**src/rtl/univ_shift_reg.sv**
```systemverilog
// ---------------------------------------------------------------------------
// univ_shift_reg
//   Parametrised universal shift register. Supports hold, parallel load and
//   clear, logical/arithmetic shifts and rotates, and a burst mode that
//   repeats a latched shift operation N times under FSM control. The serial
//   add/sub datapath uses the burst mode to stream operands in and results
//   out one bit per cycle.
//
// Parameters
//   WIDTH  register width (>= 2)
//   CNT_W  burst count width (2**CNT_W > WIDTH)
//
// Ports
//   clk     rising-edge clock
//   reset   synchronous active-high reset
//   en      clock enable; low freezes everything (done forced low)
//   mode    operation select:
//             000 HOLD, 001 SHL, 010 SHR, 011 ROL,
//             100 ROR,  101 LOAD, 110 ASR, 111 CLR
//   d       parallel load data
//   sin_l   serial input entering at the MSB on right shifts
//   sin_r   serial input entering at the LSB on left shifts
//   start   burst request, sampled in IDLE together with nshift
//   nshift  number of shifts in the burst
//   q       register contents
//   sout_l  q[WIDTH-1]
//   sout_r  q[0]
//   busy    registered, high while a burst is running
//   done    registered, one-cycle pulse when a burst completes
// ---------------------------------------------------------------------------
module univ_shift_reg #(
    parameter int WIDTH = 8,
    parameter int CNT_W = 4
) (
    input  logic             clk,
    input  logic             reset,
    input  logic             en,
    input  logic [2:0]       mode,
    input  logic [WIDTH-1:0] d,
    input  logic             sin_l,
    input  logic             sin_r,
    input  logic             start,
    input  logic [CNT_W-1:0] nshift,
    output logic [WIDTH-1:0] q,
    output logic             sout_l,
    output logic             sout_r,
    output logic             busy,
    output logic             done
);

    localparam logic [2:0] M_HOLD = 3'b000;
    localparam logic [2:0] M_SHL  = 3'b001;
    localparam logic [2:0] M_SHR  = 3'b010;
    localparam logic [2:0] M_ROL  = 3'b011;
    localparam logic [2:0] M_ROR  = 3'b100;
    localparam logic [2:0] M_LOAD = 3'b101;
    localparam logic [2:0] M_ASR  = 3'b110;
    localparam logic [2:0] M_CLR  = 3'b111;

    typedef enum logic {
        ST_IDLE  = 1'b0,
        ST_BURST = 1'b1
    } state_t;

    state_t           state_q, state_d;
    logic [WIDTH-1:0] q_q, q_d;
    logic [CNT_W-1:0] cnt_q, cnt_d;
    logic [2:0]       mode_lat_q, mode_lat_d;
    logic             busy_q, busy_d;
    logic             done_q, done_d;

    // One step of the selected operation applied to the current contents.
    function automatic logic [WIDTH-1:0] apply_op(
        input logic [2:0]       op,
        input logic [WIDTH-1:0] cur,
        input logic [WIDTH-1:0] ld,
        input logic             in_l,
        input logic             in_r
    );
        logic [WIDTH-1:0] res;
        res = cur;
        case (op)
            M_HOLD: res = cur;
            M_SHL:  res = {cur[WIDTH-2:0], in_r};
            M_SHR:  res = {in_l, cur[WIDTH-1:1]};
            M_ROL:  res = {cur[WIDTH-2:0], cur[WIDTH-1]};
            M_ROR:  res = {cur[0], cur[WIDTH-1:1]};
            M_LOAD: res = ld;
            M_ASR:  res = {cur[WIDTH-1], cur[WIDTH-1:1]};
            M_CLR:  res = '0;
            default: res = cur;
        endcase
        return res;
    endfunction

    // Only shifting/rotating modes make sense to repeat in a burst.
    function automatic logic is_shift(input logic [2:0] op);
        return (op == M_SHL) || (op == M_SHR) || (op == M_ROL) ||
               (op == M_ROR) || (op == M_ASR);
    endfunction

    always_comb begin
        state_d    = state_q;
        q_d        = q_q;
        cnt_d      = cnt_q;
        mode_lat_d = mode_lat_q;
        busy_d     = busy_q;
        done_d     = 1'b0;

        if (en) begin
            case (state_q)
                ST_IDLE: begin
                    if (start && is_shift(mode)) begin
                        // The accepting edge only captures the request; q holds.
                        mode_lat_d = mode;
                        cnt_d      = nshift;
                        if (nshift == '0) begin
                            done_d = 1'b1;
                        end else begin
                            state_d = ST_BURST;
                            busy_d  = 1'b1;
                        end
                    end else begin
                        q_d = apply_op(mode, q_q, d, sin_l, sin_r);
                    end
                end
                ST_BURST: begin
                    q_d   = apply_op(mode_lat_q, q_q, d, sin_l, sin_r);
                    cnt_d = cnt_q - CNT_W'(1);
                    if (cnt_q == CNT_W'(1)) begin
                        state_d = ST_IDLE;
                        busy_d  = 1'b0;
                        done_d  = 1'b1;
                    end
                end
                default: begin
                    state_d = ST_IDLE;
                    busy_d  = 1'b0;
                end
            endcase
        end
    end

    always_ff @(posedge clk) begin
        if (reset) begin
            state_q    <= ST_IDLE;
            q_q        <= '0;
            cnt_q      <= '0;
            mode_lat_q <= M_HOLD;
            busy_q     <= 1'b0;
            done_q     <= 1'b0;
        end else begin
            state_q    <= state_d;
            q_q        <= q_d;
            cnt_q      <= cnt_d;
            mode_lat_q <= mode_lat_d;
            busy_q     <= busy_d;
            done_q     <= done_d;
        end
    end

    assign q      = q_q;
    assign sout_l = q_q[WIDTH-1];
    assign sout_r = q_q[0];
    assign busy   = busy_q;
    assign done   = done_q;

endmodule

```
**config.mk**
```make
export PLATFORM = ihp-sg13g2
export DESIGN_NAME = univ_shift_reg
export DESIGN_NICKNAME = d
export VERILOG_FILES = /design/src/rtl/univ_shift_reg.sv
export SDC_FILE = /design/constraint.sdc
export NUM_CORES = 1
export LEC_CHECK = 0
export BUFFER_PORTS_ARGS = -buffer_cell sg13g2_buf_1
export CAP_MARGIN = 20
export CORE_MARGIN = 20
export CORE_UTILIZATION = 50
export DETAILED_ROUTE_END_ITERATION = 16
export GPL_TIMING_DRIVEN = 0
export PLACE_DENSITY = 0.73
export SLEW_MARGIN = 30
export SYNTH_ARGS = -nofsm -noshare
export SYNTH_HDL_FRONTEND = slang
export SYNTH_SLANG_ARGS = --single-unit
```
**constraint.sdc**
```tcl
create_clock -name clk -period 0.94 [get_ports clk]
set_input_delay 0.047 -clock clk [delete_from_list [all_inputs] [get_ports clk]]
set_output_delay 0.047 -clock clk [all_outputs]
set_load 0.01 [all_outputs]
```
== Word level (Yosys, flattened, before mapping) ==
Cells that the tools add are included.

* Multiplexer cells: 18
* Eq/ne operators: 23
* Bitwise gates (word level): 2
* Add/sub/neg operators: 1
* Reductions and logical operators: 14

{| class="wikitable"
|+ Operators with widths
! cell !! number
|-
| $pmux W8 S7 || 2
|-
| $eq A3 B3 Y1 const B || 8
|-
| $pmux W8 S2 || 1
|-
| $ne A2 B2 Y1 const B || 7
|-
| $eq A3 B2 Y1 const B || 4
|-
| $mux W1 || 9
|-
| $mux W8 || 1
|-
| $pmux W4 S2 || 1
|-
| $reduce_and A4 Y1 || 2
|-
| $eq A3 B1 Y1 const B || 2
|-
| $logic_not A3 Y1 || 2
|-
| $pmux W1 S2 || 3
|-
| $reduce_and A6 Y1 || 1
|-
| $eq A4 B1 Y1 const B || 1
|-
| $logic_not A4 Y1 || 1
|-
| $logic_or A1 B1 Y1 || 4
|-
| $mux W4 || 1
|-
| $sub A4 B1 Y4 const B || 1
|-
| $reduce_and A3 Y1 || 1
|-
| $ne A2 B1 Y1 const B || 1
|-
| $not A1 Y1 || 2
|-
| $reduce_and A2 Y1 || 1
|-
| $reduce_or A2 Y1 || 1
|-
| $logic_and A1 B1 Y1 || 1
|}

* Bits of input ports: 21
* Word-level logic and storage cells: 65
* Register bits: 18
* Output and inout port bits: 12

== Longest topological paths before layout ==
* Depth in word-level cells: 8
* Mapped depth: 7

== Least setup slack after synthesis ==
OpenSTA, ideal clock, no wires.

* Path kind: register -> register
* Start point: reg state_q
* End point: reg q_q[1] (netlist: q[1])
* Arrival: 0.917 ns
* Setup slack: -0.100 ns
* Stages on the path, launching flop included: 7
* Data required time: 0.816 ns
* Cell sequence: dfrbpq_1 > buf_2 > inv_1 > a221oi_1 > buf_2 > o21ai_1 > a21oi_1

* Longest elaborated chain between the ends: 3

{| class="wikitable"
|+ RTL lines
! what !! RTL line !! text
|-
| start, declared || 65 || <nowiki>state_t state_q, state_d;</nowiki>
|-
| start signal, assigned || 153 || <nowiki>state_q <= state_d;</nowiki>
|-
| $not A1 Y1 || - ||
|-
| $ne A2 B2 Y1 (no line) || - ||
|-
| $reduce_and A4 Y1 (no line) || - ||
|-
| end signal, assigned || 154 || <nowiki>q_q <= q_d;</nowiki>
|-
| end, declared || 66 || <nowiki>logic [WIDTH-1:0] q_q, q_d;</nowiki>
|}

Several ways; a longest one is shown, not always the timed one.
A chain may end at the register's enable or synchronous reset.

== Worst setup path in the final report ==
* Start point: reg mode_lat_q[2]
* End point: reg q_q[7] (netlist: q[7])

* Longest elaborated chain between the ends: 3

{| class="wikitable"
|+ RTL lines
! what !! RTL line !! text
|-
| start, declared || 68 || <nowiki>logic [2:0] mode_lat_q, mode_lat_d;</nowiki>
|-
| start signal, assigned || 156 || <nowiki>mode_lat_q <= mode_lat_d;</nowiki>
|-
| $eq A3 B1 Y1, or another cell as far along || 82 || <nowiki>case (op)</nowiki>
|-
| $pmux W8 S7 / $ne A2 B2 Y1 (equally long branches) || - ||
|-
| $pmux W8 S2 / $reduce_and A6 Y1 (equally long branches) || - ||
|}

Several ways; a longest one is shown, not always the timed one.

==> flow_summary.ini <==
[status]
status = finished with violations
violations = setup timing

[floorplanning]
start_util_pct = 54.52
num_rows = 17
top_level_ports = 33
die_h_um = 109.8
tapCellCount = 0
die_x_um = 109.8
die-area_um2 = 12060
core_area_um2 = 4473

[pwr]
ir_drop_v = 0.005299
cellLeakagePower_nw = 98.32
p_int_mw = 1.490
swShare_pct = 22.34
seq_power_share_pct = 59.5
p_per_area_nw_per_um2 = 603.1
p_comb_share_pct = 20.0
total_power_mw = 1.918
switchingPower_uw = 428.5
p_clk_share_pct = 20.5

[global_routing]
grt_pass1_wl_um = 9525
antenna_found_initial = 0
grt_max_degree = 9
grt_use_total_pct = 6.897
grt-ovfl-total = 0
grt_pass1_vias = 1528

[worst_setup_path]
cp.buffers_inverters = 0
end_kind = register
arrival_ns = 1.15
criticalPathCategory = reg2reg
cp_cell_sequence = xnor2_1 -> a221oi_1 -> o21ai_1 -> nor4_2 -> a21o_1
cp_slowest_cell = dfrbpq_1
cp_max_fo = 5
start_kind = register
max_stage_delay_ns = 0.23
cp_top_family = compound AO/OA/AOI/OAI gates
crit_required_ns = 1.02

[logic_synthesis]
yosysSeqAreaShare_pct = 36.17
synthMuxAreaShare_pct = 5.953
netlist-cell-type-count = 26
synth.avg_cell_area_um2 = 14.18
ys_warn_count = 1
synth-simple-area-share_pct = 21.51
synth_xor_area_share_pct = 0.5953
synthCells = 172
synth_area_um2 = 2439
synth_seq_cells = 18
synth_comb_area_leader = compound AO/OA/AOI/OAI gates
synth_top_area_share_pct = 36.17
synth_compound_area_share_pct = 29.31
synthTopCellsByArea = dfrbpq_1, a221oi_1, o21ai_1
yosys.area.top_type = dfrbpq_1

[routing]
detail-route-antenna-nets = 0
first_pass_iters = 4
wl_um = 6052
wl_per_cell_um = 24.60
drcViolationCount = 0
metal3RoutedLength_um = 2612
vias = 1582
dr_wl_metal4_um = 582
routed_via_density = 6.431
drt_iter0_markers = 135
wl_metal2_um = 2858

[final_layout]
final_nets = 267
n_fill_cell = 222
drive_gt1_share_pct = 13.41
seq_area_um2 = 887.2
n_antenna_cell = 0
multi_input_area_um2 = 1441
syn2layout_area_growth_pct = 30.43
final_util_pct = 71.12
fin_cells = 246

[cts]
cts_root_buffer = buf_4
cts_made_buffers = 5
cts_tree = built
htreeDepth = 2
clk_latency_ns = 0.19
cts.sinks = 18
cts.clk_slew.worst_paths_ns = 0.04
clk_path_buf_depth = 2

[timing]
fin_crit_sh_pct = 114.0
tightest_slew_ns = 0.2582
timing.fmax_mhz = 933.0
finalMaxSlewViolations = 0
rsz0062_at_grt = true
finalHoldViolCount = 0
fin_crit_ns = 1.072
relSlewSlack_pct = 89.70
setup_slack_ns = -0.1318
tns_ns = -0.7539
drv_fanout = 0
setup-violations-final = 10
final.setup_skew_ns = 0.004438

[place]
io_buffers = 31
gp_congestion = 0.4863
dpl_worst_slack_ns = -0.6620
place_inst = 227
hpwl_um = 4471

[min_path]
min_path_type = in2reg

[run]
cap_violations = 0
## metrics by stage
stage,area (um^2),hold slack [ns]
after floorplan,2586,0.1528
after global placement,2811,0.2718
after detailed placement,2861,0.2818
after CTS,3126,0.1126
after global routing,3181,0.1246
final,3181,0.1206
## worst reg2reg max path: cells and delay by family, from the launching register on
family                    cells  stage delay (ns)
and+or+nand+nor               1             0.16
xor gates and xnor gates      1             0.14
AOI/OAI and AO/OA             3             0.44
DFF                           1             0.23
## power groups by stage
stage,Clock [mW],Combinational [mW],Sequential [mW]
4_1_cts,0.404,0.370,1.14
3_3_place_gp,0,0.305,1.14
6_report,0.394,0.383,1.14
3_5_place_dp,0,0.323,1.15
2_1_floorplan,0,0.216,1.14
5_1_grt,0.444,0.414,1.14
## sequential cells by signal, summed over array words and instances, names as in the netlist
register and count:
busy 1, q 8, state_q 1, done 1
cnt_q 4, mode_lat_q 3
## synth_stat cells
cell type and count:
a21o_1 11, a21oi_1 16, a221oi_1 13, a22oi_1 8
and2_1 4, and3_1 1, buf_1 8, buf_2 2
buf_8 1, dfrbpq_1 18, inv_1 8, inv_2 1
mux2_1 8, nand2_1 5, nand2_2 1, nand2b_1 5
nand3_1 2, nand3b_1 3, nor2_1 15, nor2b_1 14
nor3_1 6, nor4_1 2, o21ai_1 17, or4_1 1
tiehi 1, xnor2_1 1
## layout make-up
class,count,share of cell area [%]
Inverter,9,1.768
Buffer,9,3.651
Sequential cell,18,27.90
Multi-Input combinational cell,133,45.29
Tie cell,18,4.107
Timing Repair Buffer,52,14.66
Clock buffer,5,2.282
Clock inverter,2,0.3423
## per-layer routing
layer,GRT usage (%),part of all wire [%],up-vias
Metal4,0.5924,9.6,0
Metal2,17.61,47,713
Metal5,0,0,-
Metal3,10.40,43,100
Metal1,-,-,769
## placed cells by master (no fill, tap or decap)
cell / Yosys / layout
inv_1: 8 / 9
nand3b_1: 3 / 3
inv_4: 0 / 1
nor2_2: 0 / 1
nor2b_1: 14 / 11
nand2_2: 1 / 1
a22oi_1: 8 / 8
a21o_2: 0 / 1
buf_2: 2 / 7
buf_4: 0 / 6
a21o_1: 11 / 10
nor2b_2: 0 / 3
dfrbpq_2: 0 / 3
inv_2: 1 / 1
nand2b_1: 5 / 5
tiehi: 1 / 18
buf_8: 1 / 5
nand2_1: 5 / 5
nor4_2: 0 / 1
buf_16: 0 / 1
o21ai_1: 17 / 17
a21oi_1: 16 / 16
and3_1: 1 / 1
nand3_1: 2 / 2
and2_1: 4 / 4
nor3_2: 0 / 2
nor2_1: 15 / 14
nor4_1: 2 / 1
a221oi_1: 13 / 13
buf_1: 8 / 47
or4_1: 1 / 1
xnor2_1: 1 / 1
nor3_1: 6 / 4
mux2_1: 8 / 8
dfrbpq_1: 18 / 15
## cell families (layout without fill, tap and decap cells)
group,Yosys count,after routing
AO/OA/AOI/OAI,65,65
AND/OR/NAND/NOR,59,59
buffers and inverters,20,77
flip-flops,18,18
multiplexers,8,8
other,1,18
XOR/XNOR,1,1
## path summary, 6_finish.rpt
path,startpoint,to,slack [ns],cells after the start
setup / recovery,mode_lat_q[2],q[7],-0.13,5
hold / removal,mode[1],mode_lat_q[1],0.12,3
setup reg to reg,mode_lat_q[2],q[7],-0.13,5
hold reg to reg,busy,busy,0.29,2
## repair_timing
item | CTS | global route
gates resized for setup | 23 | 6
hold buffers | 0 | 0
setup endpoints to repair | 17 | 16
hold endpoints to repair | 0 | 0
pin swaps | 10 | 8
setup buffers | 8 | 6
Note: power is estimated with default switching activity, not from simulation.
